**src/rtl/lsu_mem_access.sv**
```systemverilog
// Load/store access unit for the MEM stage.
// Turns one load or store into a word-aligned data-bus transaction with byte
// enables and a req/ack handshake, extends load data, and stalls the pipeline
// while the transaction is outstanding.
//
// Ports:
//   i_clk, i_rst             clock, synchronous active-high reset
//   i_valid                  MEM-stage instruction valid (held while o_stall)
//   i_MemRead, i_MemWrite    load / store request
//   i_Mem_Mode               funct3 access size / signedness
//   i_Addr, i_StoreData      effective byte address, rs2 value
//   o_stall                  freeze upstream pipeline (combinational)
//   o_done                   one-cycle completion pulse
//   o_LoadData               extended load result, valid with o_done
//   o_misalign, o_fault      completion status, valid with o_done
//   o_bus_*                  registered data-bus request fields
//   i_bus_ack, i_bus_rdata   bus completion and read word
module lsu_mem_access #(
  parameter int unsigned WAIT_MAX = 255
) (
  input  logic        i_clk,
  input  logic        i_rst,
  input  logic        i_valid,
  input  logic        i_MemRead,
  input  logic        i_MemWrite,
  input  logic [2:0]  i_Mem_Mode,
  input  logic [31:0] i_Addr,
  input  logic [31:0] i_StoreData,
  output logic        o_stall,
  output logic        o_done,
  output logic [31:0] o_LoadData,
  output logic        o_misalign,
  output logic        o_fault,
  output logic        o_bus_req,
  output logic        o_bus_we,
  output logic [31:0] o_bus_addr,
  output logic [31:0] o_bus_wdata,
  output logic [3:0]  o_bus_be,
  input  logic        i_bus_ack,
  input  logic [31:0] i_bus_rdata
);

  localparam int unsigned CNT_W = 16;
  localparam logic [CNT_W-1:0] WAIT_LAST = CNT_W'(WAIT_MAX - 1);

  typedef enum logic [1:0] {IDLE, BUSY, DONE} state_t;

  state_t           state_q, state_d;
  logic [CNT_W-1:0] cnt_q, cnt_d;
  logic [2:0]       mode_q, mode_d;
  logic [1:0]       addr_lo_q, addr_lo_d;
  logic             req_q, req_d;
  logic             we_q, we_d;
  logic [31:0]      baddr_q, baddr_d;
  logic [31:0]      wdata_q, wdata_d;
  logic [3:0]       be_q, be_d;
  logic             done_q, done_d;
  logic [31:0]      load_q, load_d;
  logic             mis_q, mis_d;
  logic             flt_q, flt_d;

  logic             start_c;
  logic             illegal_c;
  logic             misalign_c;
  logic [3:0]       be_c;
  logic [31:0]      wdata_c;
  logic [7:0]       byte_c;
  logic [15:0]      half_c;
  logic [31:0]      ext_c;

  assign start_c = i_valid & (i_MemRead | i_MemWrite);
  assign o_stall = ((state_q == IDLE) & start_c) | (state_q == BUSY);

  // Legality of the requested access; illegal outranks misalign.
  always_comb begin
    illegal_c = 1'b0;
    if (i_MemRead & i_MemWrite) begin
      illegal_c = 1'b1;
    end else if (i_MemRead) begin
      case (i_Mem_Mode)
        3'b000, 3'b001, 3'b010, 3'b100, 3'b101: illegal_c = 1'b0;
        default:                                illegal_c = 1'b1;
      endcase
    end else begin
      illegal_c = (i_Mem_Mode != 3'b000) & (i_Mem_Mode != 3'b001) &
                  (i_Mem_Mode != 3'b010);
    end
  end

  // Low two mode bits encode size for both signed and unsigned loads.
  assign misalign_c = ((i_Mem_Mode[1:0] == 2'b01) & i_Addr[0]) |
                      ((i_Mem_Mode[1:0] == 2'b10) & (i_Addr[1:0] != 2'b00));

  // Byte enables and replicated store data for the incoming access.
  always_comb begin
    be_c    = 4'b1111;
    wdata_c = i_StoreData;
    case (i_Mem_Mode[1:0])
      2'b00: begin
        be_c    = 4'b0001 << i_Addr[1:0];
        wdata_c = {4{i_StoreData[7:0]}};
      end
      2'b01: begin
        be_c    = i_Addr[1] ? 4'b1100 : 4'b0011;
        wdata_c = {2{i_StoreData[15:0]}};
      end
      default: begin
        be_c    = 4'b1111;
        wdata_c = i_StoreData;
      end
    endcase
  end

  // Lane select and extension of the returned word using the latched access.
  always_comb begin
    case (addr_lo_q)
      2'b00:   byte_c = i_bus_rdata[7:0];
      2'b01:   byte_c = i_bus_rdata[15:8];
      2'b10:   byte_c = i_bus_rdata[23:16];
      default: byte_c = i_bus_rdata[31:24];
    endcase
    half_c = addr_lo_q[1] ? i_bus_rdata[31:16] : i_bus_rdata[15:0];
    case (mode_q)
      3'b000:  ext_c = {{24{byte_c[7]}}, byte_c};
      3'b001:  ext_c = {{16{half_c[15]}}, half_c};
      3'b010:  ext_c = i_bus_rdata;
      3'b100:  ext_c = {24'd0, byte_c};
      3'b101:  ext_c = {16'd0, half_c};
      default: ext_c = 32'd0;
    endcase
  end

  // Next-state and next-output logic.
  always_comb begin
    state_d   = state_q;
    cnt_d     = cnt_q;
    mode_d    = mode_q;
    addr_lo_d = addr_lo_q;
    we_d      = we_q;
    baddr_d   = baddr_q;
    wdata_d   = wdata_q;
    be_d      = be_q;
    req_d     = 1'b0;
    done_d    = 1'b0;
    load_d    = 32'd0;
    mis_d     = 1'b0;
    flt_d     = 1'b0;
    case (state_q)
      IDLE: begin
        if (start_c) begin
          if (illegal_c) begin
            state_d = DONE;
            done_d  = 1'b1;
            flt_d   = 1'b1;
          end else if (misalign_c) begin
            state_d = DONE;
            done_d  = 1'b1;
            mis_d   = 1'b1;
          end else begin
            state_d   = BUSY;
            req_d     = 1'b1;
            cnt_d     = '0;
            mode_d    = i_Mem_Mode;
            addr_lo_d = i_Addr[1:0];
            we_d      = i_MemWrite;
            baddr_d   = {i_Addr[31:2], 2'b00};
            wdata_d   = wdata_c;
            be_d      = be_c;
          end
        end
      end
      BUSY: begin
        if (i_bus_ack) begin
          state_d = DONE;
          done_d  = 1'b1;
          load_d  = we_q ? 32'd0 : ext_c;
        end else if (cnt_q == WAIT_LAST) begin
          state_d = DONE;
          done_d  = 1'b1;
          flt_d   = 1'b1;
        end else begin
          req_d = 1'b1;
          cnt_d = cnt_q + CNT_W'(1);
        end
      end
      DONE: begin
        state_d = IDLE;
      end
      default: begin
        state_d = IDLE;
      end
    endcase
  end

  // State and output registers.
  always_ff @(posedge i_clk) begin
    if (i_rst) begin
      state_q   <= IDLE;
      cnt_q     <= '0;
      mode_q    <= 3'd0;
      addr_lo_q <= 2'd0;
      req_q     <= 1'b0;
      we_q      <= 1'b0;
      baddr_q   <= 32'd0;
      wdata_q   <= 32'd0;
      be_q      <= 4'd0;
      done_q    <= 1'b0;
      load_q    <= 32'd0;
      mis_q     <= 1'b0;
      flt_q     <= 1'b0;
    end else begin
      state_q   <= state_d;
      cnt_q     <= cnt_d;
      mode_q    <= mode_d;
      addr_lo_q <= addr_lo_d;
      req_q     <= req_d;
      we_q      <= we_d;
      baddr_q   <= baddr_d;
      wdata_q   <= wdata_d;
      be_q      <= be_d;
      done_q    <= done_d;
      load_q    <= load_d;
      mis_q     <= mis_d;
      flt_q     <= flt_d;
    end
  end

  assign o_done      = done_q;
  assign o_LoadData  = load_q;
  assign o_misalign  = mis_q;
  assign o_fault     = flt_q;
  assign o_bus_req   = req_q;
  assign o_bus_we    = we_q;
  assign o_bus_addr  = baddr_q;
  assign o_bus_wdata = wdata_q;
  assign o_bus_be    = be_q;

endmodule

```
**config.mk**
```make
export PLATFORM = asap7
export DESIGN_NAME = lsu_mem_access
export DESIGN_NICKNAME = d
export VERILOG_FILES = /design/src/rtl/lsu_mem_access.sv
export SDC_FILE = /design/constraint.sdc
export NUM_CORES = 1
export LEC_CHECK = 0
export ABC_AREA = 1
export BUFFER_PORTS_ARGS = -buffer_cell BUFx3_ASAP7_75t_R
export CAP_MARGIN = 40
export CORE_ASPECT_RATIO = 1.75
export CORE_MARGIN = 2
export CORE_UTILIZATION = 59
export CORNER = BC
export DETAILED_ROUTE_END_ITERATION = 8
export GPL_TIMING_DRIVEN = 0
export MAX_ROUTING_LAYER = M5
export PLACE_DENSITY_LB_ADDON = 0.25
export REMOVE_ABC_BUFFERS = 1
export SYNTH_ARGS = -nofsm -noshare
export SYNTH_HDL_FRONTEND = slang
export SYNTH_SLANG_ARGS = --single-unit
```
**constraint.sdc**
```tcl
# times in ps, capacitances in fF
create_clock -name i_clk -period 340 [get_ports i_clk]
set_input_delay 68 -clock i_clk [delete_from_list [all_inputs] [get_ports i_clk]]
set_output_delay 68 -clock i_clk [all_outputs]
set_load 2 [all_outputs]
```
==> results by group, run 1 <==
Run status
  • Status: finished, final reports clean

Yosys
  • Top cell type by total area after synthesis: DFFHQNx1
  • Register area share after synthesis: 35.99%
  • Synth area leaders: DFFHQNx1, AOI21x1, NAND2x1
  • Top cell type's share of synthesized area: 35.99%
  • Synth Instances: 841
  • Mapped Area: 102.1 um^2
  • Synth Area per Inst: 0.1214 um^2
  • Synthesized flop and latch total: 126
  • Synth cell types: 31
  • Yosys warnings: 1

Cells and area
  • Share of post-route cells with drive strength above 1: 31.03%
  • P&R area growth vs syn: 24.82%
  • Fin util: 75.81%
  • Commonest non-fill, non-tap cell in the layout: BUFx3
  • Filler cells: 883
  • Final Non-Filler Cells: 1167
  • Nets: 1134
  • Post-route cell area: 127.4 um^2
  • Most frequent cells in the layout: BUFx3, INVx1, AOI21x1, DFFHQNx1, NAND2x1
  • Diode count: 0

Routing
  • TritonRoute pass-1 iters: 4
  • Initial DRC Count: 108
  • Vias post-DR: 7442
  • Vias per Instance: 6.377
  • Wirelength per Cell: 1.991 um
  • DRC: 0
  • Routed WL: 2324 um
  • Antenna viol nets, final: 0

Worst setup path
  • Arr. time, crit path: 339 ps
  • Startpoint class of the critical path: register
  • Crit end category: register
  • Worst EP required: 386 ps
  • CP Max Fanout: 20
  • Reg-to-reg slack, setup: 48 ps
  • Critical Setup Path Class: register to register

CTS
  • CTS tree: done
  • Clk sink count: 126
  • Total CTS buffers: 17
  • Worst-Skew Late Latency: 63 ps
  • Worst-path clk slew: 13 ps
  • Deepest clock path buffer count: 2
  • Root buffer cell: BUFx4
  • Hold Buf Count CTS: 0
  • H-tree depth: 4
  • # Post-CTS Setup Buffers: 0

Timing
  • RSZ-0062 raised after global routing: false
  • Final Hold Fails: 0
  • Crit share post-route: 85.99%
  • Fin crit period: 292.4 ps
  • Max frequency: 3420 MHz
  • Setup Skew: 5.079 ps
  • Setup violators final: 0
  • Slew HR: 53.74%
  • Worst hold slack: 17.68 ps
  • Min setup slack post-route: 47.63 ps
  • Final setup TNS: 0 ps
  • Worst-Margin Slew: 148.0 ps
  • Slew Viols, Final: 0

Place
  • Setup slack after placement: 1.887 ps
  • DP Area: 122.0 um^2
  • Buffers on Ports: 208
  • Routability cong.: 0.6075
  • Dpl cells: 1136
  • Dpl hpwl: 1858 um

Floorplan
  • FP Rows: 63
  • Die Area: 298.4 um^2
  • Core region area: 168.1 um^2
  • Initial Util: 60.73%
  • DIE HEIGHT: 21.40 um
  • I/O pin total: 211
  • Die W: 13.94 um

GRT
  • First-pass GRT wire length: 3672 um
  • Gr usage total: 12.45%
  • Largest net degree at the start of global routing: 35
  • Total gr overflow: 0
  • Vias in the first global route: 7176

Min path
  • Worst hold path class: input pin to register

Pwr
  • Pwr dens: 11960 nW/um^2
  • Max IR drop VDD: 0.006857 V
  • P_leak: 82.54 nW
  • Power Total: 1.524 mW

Run
  • Max-cap violations: 0
power by group:
part / leakage, nW / switching [mW] / internal, mW
clock: 4.97 / 0.229 / 0.421
sequential: 20.8 / 0.0163 / 0.594
combinational: 56.8 / 0.142 / 0.123
sequential cells by signal, summed over array words and instances, names as in the netlist:
signal and count:
addr_lo_q 2, o_bus_addr 30, o_misalign 1, state_q 2, o_bus_wdata 32, cnt_q 16, mode_q 3, o_bus_be 4
o_bus_we 1, o_bus_req 1, o_done 1, o_fault 1, o_LoadData 32
final timing paths:
path	cells after the start	from	end
worst max-delay path	6	addr_lo_q[1]	o_LoadData[25]
worst max register to register	6	addr_lo_q[1]	o_LoadData[25]
worst min register to register	1	o_bus_addr[10]	o_bus_addr[10]
worst min-delay path	3	i_Addr[20]	o_bus_addr[20]
per-layer routing:
metal	vias to the layer above	GRT usage, %	routed length, um
M5	0	3.720	128
M4	104	7.119	359
M1	3054	-	-
M7	-	-	0
M6	0	-	0
M3	448	19.27	1119
M2	3836	16.81	717
cell usage after synthesis:
cell      instances
AND2x2           31
BUFx4             3
BUFx3            13
INVx2             3
BUFx12f           2
AND4x1            1
OA21x2           29
XOR2x2            3
BUFx2            23
AND3x1           16
NOR3x1            1
AND5x1            1
TIELOx1           1
XNOR2x1           1
BUFx4f            1
AO21x1           52
DFFHQNx1        126
AOI22x1           1
NAND2x1          93
OR5x1             1
OR4x1             6
OR2x2             1
OAI21x1          66
AO221x1           8
NAND3x1          22
BUFx6f            8
OA211x2           2
NAND3x2           3
INVx1           161
AOI21x1         128
NOR2x1           34
timing repair:
item / 4_1_cts / 5_1_grt
endpoints found under the setup margin: 0 / 1
resized for setup: 0 / 1
hold endpoints to repair: 0 / 0
worst max-delay path: stages (launching register included):
cell	delay [ps]
DFFHQNx2	77
INVx2	54
NAND2x1	25
NAND3x2	19
NAND3x1	12
AO21x1	63
AOI21x1	20
cell families after synthesis:
logic type	share of synthesized area [%]
AND/OR/NAND/NOR	20.39
flip-flops	35.99
buffers and inverters	11.90
XOR/XNOR	0.6427
other	0.04284
AO/OA/AOI/OAI	31.03
cell type report:
class | count | area, um^2 | share of cell area [%]
timing repair buffer | 218 | 21.11 | 16.57
sequential | 126 | 36.76 | 28.84
tap | 126 | 3.674 | 2.883
clock buffer | 29 | 5.263 | 4.130
clock inverter | 2 | 0.1458 | 0.1144
tie | 2 | 0.08748 | 0.06865
inverter | 164 | 7.232 | 5.675
multi-input combinational | 500 | 53.16 | 41.72
Power figures use the tool's default switching activity.
==> inputs of run 2 (changes only) <==
- CELL_PAD_IN_SITES_DETAIL_PLACEMENT: not set -> 1
- CELL_PAD_IN_SITES_GLOBAL_PLACEMENT: not set -> 1
- CORE_UTILIZATION: 59 -> 45
==> results by group, run 2 (synthesis gave the netlist of run 1 again) <==
Worst setup path
  • Critical Setup Path Class: register to register
  • CP Max Fanout: 18 (-10%)
  • Startpoint class of the critical path: register
  • Reg-to-reg slack, setup: 40 ps (-7 ps)
  • Register-to-Register Path Depth: 5 (-1)
  • Crit path to: o_LoadData[1]
  • Worst EP required: 389 ps (+2 ps)
  • CP startpoint: mode_q[1]
  • Crit end category: register
  • Reg-to-Reg Start: mode_q[1]
  • Arr. time, crit path: 349 ps (+10 ps)
  • Worst r2r dst: o_LoadData[1]

GRT
  • Total gr overflow: 0 (unchanged)
  • Gr usage total: 11.51% (-0.94 points)
  • Vias in the first global route: 7590 (+5.8%)
  • First-pass GRT wire length: 3989 um (+8.6%)
  • Largest net degree at the start of global routing: 35 (unchanged)

Timing
  • Worst-Margin Slew: 156.0 ps (+7.996 ps)
  • Setup violators final: 0 (unchanged)
  • Setup Skew: 4.182 ps (-0.8972 ps)
  • Slew Viols, Final: 0 (unchanged)
  • Min setup slack post-route: 40.33 ps (-7.298 ps)
  • Fin crit period: 299.7 ps (+7.298 ps)
  • RSZ-0062 raised after global routing: false
  • Crit share post-route: 88.14% (+2.1 points)
  • Max frequency: 3337 MHz (-2.4%)
  • Slew HR: 51.24% (-2.5 points)
  • Final Hold Fails: 0 (unchanged)

Place
  • Buffers on Ports: 208 (unchanged)
  • Dpl cells: 1156 (+1.8%)
  • Setup slack after placement: 4.092 ps (+2.205 ps)
  • Dpl hpwl: 2116 um (+14%)
  • Routability cong.: 0.6036 (-0.64%)

CTS
  • CTS tree: done
  • Total CTS buffers: 17 (unchanged)
  • H-tree depth: 4 (unchanged)
  • Worst-path clk slew: 12 ps (about the same)
  • Clk sink count: 126 (unchanged)
  • # Post-CTS Setup Buffers: 0 (unchanged)
  • Hold Buf Count CTS: 0 (unchanged)
  • Root buffer cell: BUFx4
  • Worst-Skew Late Latency: 63 ps (about the same)
  • CTS resizes: 0 (unchanged)
  • Deepest clock path buffer count: 2 (unchanged)

Min path
  • Worst hold path class: input pin to register
  • Hold depth: 3 (unchanged)

Pwr
  • Clock share of power: 43.6% (+1.0 points)
  • Sw frac: 25.82% (+0.46 points)
  • Sw Pwr: 402.9 uW (+4.2%)
  • Seq pwr share: 39.1% (-0.9 points)
  • Logic pwr share: 17.3% (about the same)
  • P_int: 1.157 mW (+1.7%)
  • P_leak: 82.70 nW (+0.19%)
  • Pwr dens: 12170 nW/um^2 (+1.7%)
  • Max IR drop VDD: 0.009497 V (+39%)

Floorplan
  • I/O pin total: 211 (unchanged)
  • Core region area: 222.4 um^2 (+32%)
  • Die Area: 368.1 um^2 (+23%)
  • Die W: 15.39 um (+10%)
  • FP Rows: 73 (+16%)
  • Initial Util: 45.89% (-15 points)
  • DIE HEIGHT: 23.92 um (+12%)

Cells and area
  • P&R area growth vs syn: 25.62%
  • Nets: 1134 (unchanged)
  • Share of post-route cells with drive strength above 1: 31.09% (+0.066 points)
  • Diode count: 0 (unchanged)
  • Filler cells: 1678 (+90%)
  • Final Non-Filler Cells: 1188 (+1.8%)
  • Commonest non-fill, non-tap cell in the layout: BUFx3
  • Most frequent cells in the layout: BUFx3, INVx1, AOI21x1, DFFHQNx1, NAND2x1

Routing
  • Vias post-DR: 7379 (-0.85%)
  • Vias per Instance: 6.211 (-2.6%)
  • DRC: 0 (unchanged)
  • Routed WL: 2614 um (+12%)
  • Initial DRC Count: 142 (+31%)
  • Wirelength per Cell: 2.200 um (+10%)
  • TritonRoute pass-1 iters: 4 (unchanged)
  • Antenna viol nets, final: 0 (unchanged)

Run
  • Max-cap violations: 0 (unchanged)

Run status
  • Status: finished, final reports clean
==> run 2: cell types whose count changed in the layout (fill, tap and decap cells not counted), sizes merged <==
cell  change
INV       +4
BUF       -3
==> run 2: worst min path at each step <==
| stage | startpoint | end | slack [ps] |
|---|---|---|---|
| 2_1_floorplan | o_bus_addr[10] | o_bus_addr[10] | 35 |
| 3_3_place_gp | o_bus_addr[12] | o_bus_addr[12] | 36 |
| 3_5_place_dp | o_bus_addr[6] | o_bus_addr[6] | 36 |
| 4_1_cts | i_Addr[9] | o_bus_addr[9] | 14 |
| 5_1_grt | i_Addr[15] | o_bus_addr[15] | 12 |
| 6_report | i_Addr[15] | o_bus_addr[15] | 17 |
==> run 2: through the flow <==
stage                     util, %  hold WS (ps)  total power [mW]  TNS, ps  cell area (um^2)
after detailed placement    55.08         36.23            0.8981        0             122.5
after global placement      53.79         35.94            0.9218   -13618             119.7
final                       57.65         16.70             1.560        0             128.2
after global routing        57.65         12.40             1.602        0             128.2
after floorplan                 -         35.18            0.8124    -5735             97.20
after CTS                   57.65         13.75             1.573        0             128.2
==> run 2: cell type report <==
| type | count | area (um^2) | share of cell area [%] |
|---|---|---|---|
| Timing Repair Buffer | 218 | 21.05 | 16.42 |
| Tie cell | 2 | 0.08748 | 0.06821 |
| Clock inverter | 6 | 0.4666 | 0.3638 |
| Multi-Input combinational cell | 500 | 53.16 | 41.45 |
| Inverter | 164 | 7.232 | 5.639 |
| Tap cell | 146 | 4.257 | 3.320 |
| Clock buffer | 26 | 5.234 | 4.081 |
| Sequential cell | 126 | 36.76 | 28.66 |
==> run 2: power by group through the flow <==
stage	Clock, mW	Combinational [mW]	Sequential, mW
floorplan	0	0.187	0.625
CTS	0.690	0.272	0.610
detailed placement	0	0.271	0.627
finish	0.681	0.269	0.610
global route	0.709	0.282	0.611
global placement	0	0.295	0.626
==> run 2: metal layers <==
| layer | wire, um | up-vias | global-route usage [%] |
|---|---|---|---|
| M1 | - | 3056 | - |
| M2 | 794 | 3851 | 14.42 |
| M3 | 1281 | 381 | 18.33 |
| M4 | 419 | 91 | 7.573 |
| M5 | 119 | 0 | 3.052 |
| M6 | 0 | 0 | - |
| M7 | 0 | - | - |
==> run 2: worst max-delay path, stage by stage (launching register included) <==
cell      delay, ps
DFFHQNx1         45
INVx1            32
AND3x1           85
INVx1            72
OA21x2           36
AOI21x1           8
==> inputs of run 3 (changes only) <==
- BUFFER_PORTS_ARGS: -buffer_cell BUFx3_ASAP7_75t_R -> -buffer_cell BUFx4_ASAP7_75t_R
- PLACE_DENSITY_LB_ADDON: 0.25 -> 0.1
==> results by group, run 3 (synthesis gave the netlist of run 1 again) <==
CTS
  • Total CTS buffers: 17 (unchanged)
  • CTS tree: done
  • H-tree depth: 4 (unchanged)
  • Hold Buf Count CTS: 0 (unchanged)
  • Worst-Skew Late Latency: 65 ps (+2 ps)
  • Deepest clock path buffer count: 2 (unchanged)
  • Root buffer cell: BUFx4
  • CTS resizes: 0 (unchanged)
  • Worst-path clk slew: 11 ps (about the same)
  • Clk sink count: 126 (unchanged)
  • # Post-CTS Setup Buffers: 0 (unchanged)

Floorplan
  • Die W: 15.39 um (unchanged)
  • DIE HEIGHT: 23.92 um (unchanged)
  • I/O pin total: 211 (unchanged)
  • FP Rows: 73 (unchanged)
  • Initial Util: 45.89% (unchanged)
  • Die Area: 368.1 um^2 (unchanged)
  • Core region area: 222.4 um^2 (unchanged)

Place
  • Dpl hpwl: 2064 um (-2.5%)
  • Dpl cells: 1156 (unchanged)
  • Routability cong.: 0.5997 (-0.65%)
  • DP Area: 125.6 um^2 (+2.5%)
  • Buffers on Ports: 208 (unchanged)

Cells and area
  • Diode count: 0 (unchanged)
  • Most frequent cells in the layout: BUFx4, INVx1, AOI21x1, DFFHQNx1, NAND2x1
  • Fin util: 59.05% (+1.4 points)
  • P&R area growth vs syn: 28.66%
  • Share of post-route cells with drive strength above 1: 31.09% (unchanged)
  • Final Non-Filler Cells: 1188 (unchanged)
  • Nets: 1134 (unchanged)
  • Post-route cell area: 131.4 um^2 (+2.4%)
  • Commonest non-fill, non-tap cell in the layout: BUFx4

GRT
  • First-pass GRT wire length: 3947 um (-1.1%)
  • Gr usage total: 11.35% (-0.16 points)
  • Vias in the first global route: 7508 (-1.1%)
  • Largest net degree at the start of global routing: 33 (-5.7%)
  • Total gr overflow: 0 (unchanged)

Timing
  • Worst-Margin Slew: 155.4 ps (-0.6204 ps)
  • Max frequency: 3270 MHz (-2.0%)
  • RSZ-0062 raised after global routing: false
  • Slew HR: 51.43% (+0.19 points)
  • Worst hold slack: 20.72 ps (+4.021 ps)
  • Setup violators final: 0 (unchanged)
  • Final Hold Fails: 0 (unchanged)
  • Fin crit period: 305.8 ps (+6.144 ps)
  • Slew Viols, Final: 0 (unchanged)
  • Crit share post-route: 89.94% (+1.8 points)
  • Setup Skew: 5.192 ps (+1.011 ps)

Pwr
  • Sw Pwr: 391.2 uW (-2.9%)
  • P_leak: 84.25 nW (+1.9%)
  • Logic pwr share: 17.6% (+0.3 points)
  • Seq pwr share: 38.7% (-0.4 points)
  • Pwr dens: 12010 nW/um^2 (-1.3%)
  • Sw frac: 24.81% (-1.0 points)
  • Power Total: 1.577 mW (+1.1%)
  • Max IR drop VDD: 0.007556 V (-20%)
  • P_int: 1.186 mW (+2.4%)
  • Clock share of power: 43.7% (about the same)

Worst setup path
  • Startpoint class of the critical path: register
  • Worst EP required: 388 ps (about the same)
  • Arr. time, crit path: 354 ps (+5 ps)
  • Critical Setup Path Class: register to register
  • Crit end category: register
  • CP Max Fanout: 20 (+2)

Run
  • Max-cap violations: 0 (unchanged)

Routing
  • DRC: 0 (unchanged)
  • Initial DRC Count: 108 (-24%)
  • Wirelength per Cell: 2.173 um (-1.2%)
  • Vias per Instance: 6.234 (+0.37%)
  • Vias post-DR: 7406 (+0.37%)
  • TritonRoute pass-1 iters: 4 (unchanged)
  • Antenna viol nets, final: 0 (unchanged)
  • Routed WL: 2582 um (-1.2%)

Run status
  • Status: finished, final reports clean

Min path
  • Worst hold path class: input pin to register
-- run 3: changes by cell type in the layout (fill, tap and decap cells not counted) --
cell    before  now
BUFx2        2    3
BUFx4f       1    7
INVx3        5    0
BUFx4        1  209
BUFx12       5    4
BUFx3      208    0
INVx5        1    0
-- run 3: stage by stage --
step | worst slack (ps) | TNS [ps]
2_1_floorplan | -154.8 | -5735
4_1_cts | 5.490 | 0
6_report | 34.19 | 0
3_5_place_dp | -6.916 | -67.18
5_1_grt | 25.50 | 0
3_3_place_gp | -276.4 | -14264
-- run 3: worst max-delay path, stage by stage, from the launching register on --
cell and delay (ps):
DFFHQNx2 76, INVx2 55, NAND2x1 24, NAND3x2 21
NAND3x1 12, AO21x1 60, AOI21x1 20
-- run 3: path summary, 6_finish.rpt --
check	from	to	slack, ps	cells after the start
worst max register to register	addr_lo_q[1]	o_LoadData[27]	34	6
worst min register to register	o_bus_wdata[5]	o_bus_wdata[5]	36	1
worst max-delay path	addr_lo_q[1]	o_LoadData[27]	34	6
worst min-delay path	i_Addr[14]	o_bus_addr[14]	21	3
-- run 3: power by group through the flow --
stage	combinational, mW	clock, mW	sequential, mW
floorplan	0.187	0	0.625
global placement	0.307	0	0.627
detailed placement	0.280	0	0.627
CTS	0.281	0.697	0.610
global route	0.291	0.717	0.611
finish	0.278	0.689	0.610
-- run 3: area by class of cell --
type                            count  area (um^2)
Inverter                          164        7.232
Tap cell                          146        4.257
Multi-Input combinational cell    500        53.16
Clock buffer                       32        5.774
Fill cell                        1667        91.10
Tie cell                            2      0.08748
Sequential cell                   126        36.76
Timing Repair Buffer              218        24.09
-- run 3: metal layers --
layer | up-vias | track usage (%) | routed length [um]
M1 | 3056 | - | -
M2 | 3893 | 16.04 | 869
M3 | 357 | 16.57 | 1174
M4 | 100 | 7.072 | 400
M5 | 0 | 3.391 | 138
M6 | 0 | - | 0
M7 | - | - | 0
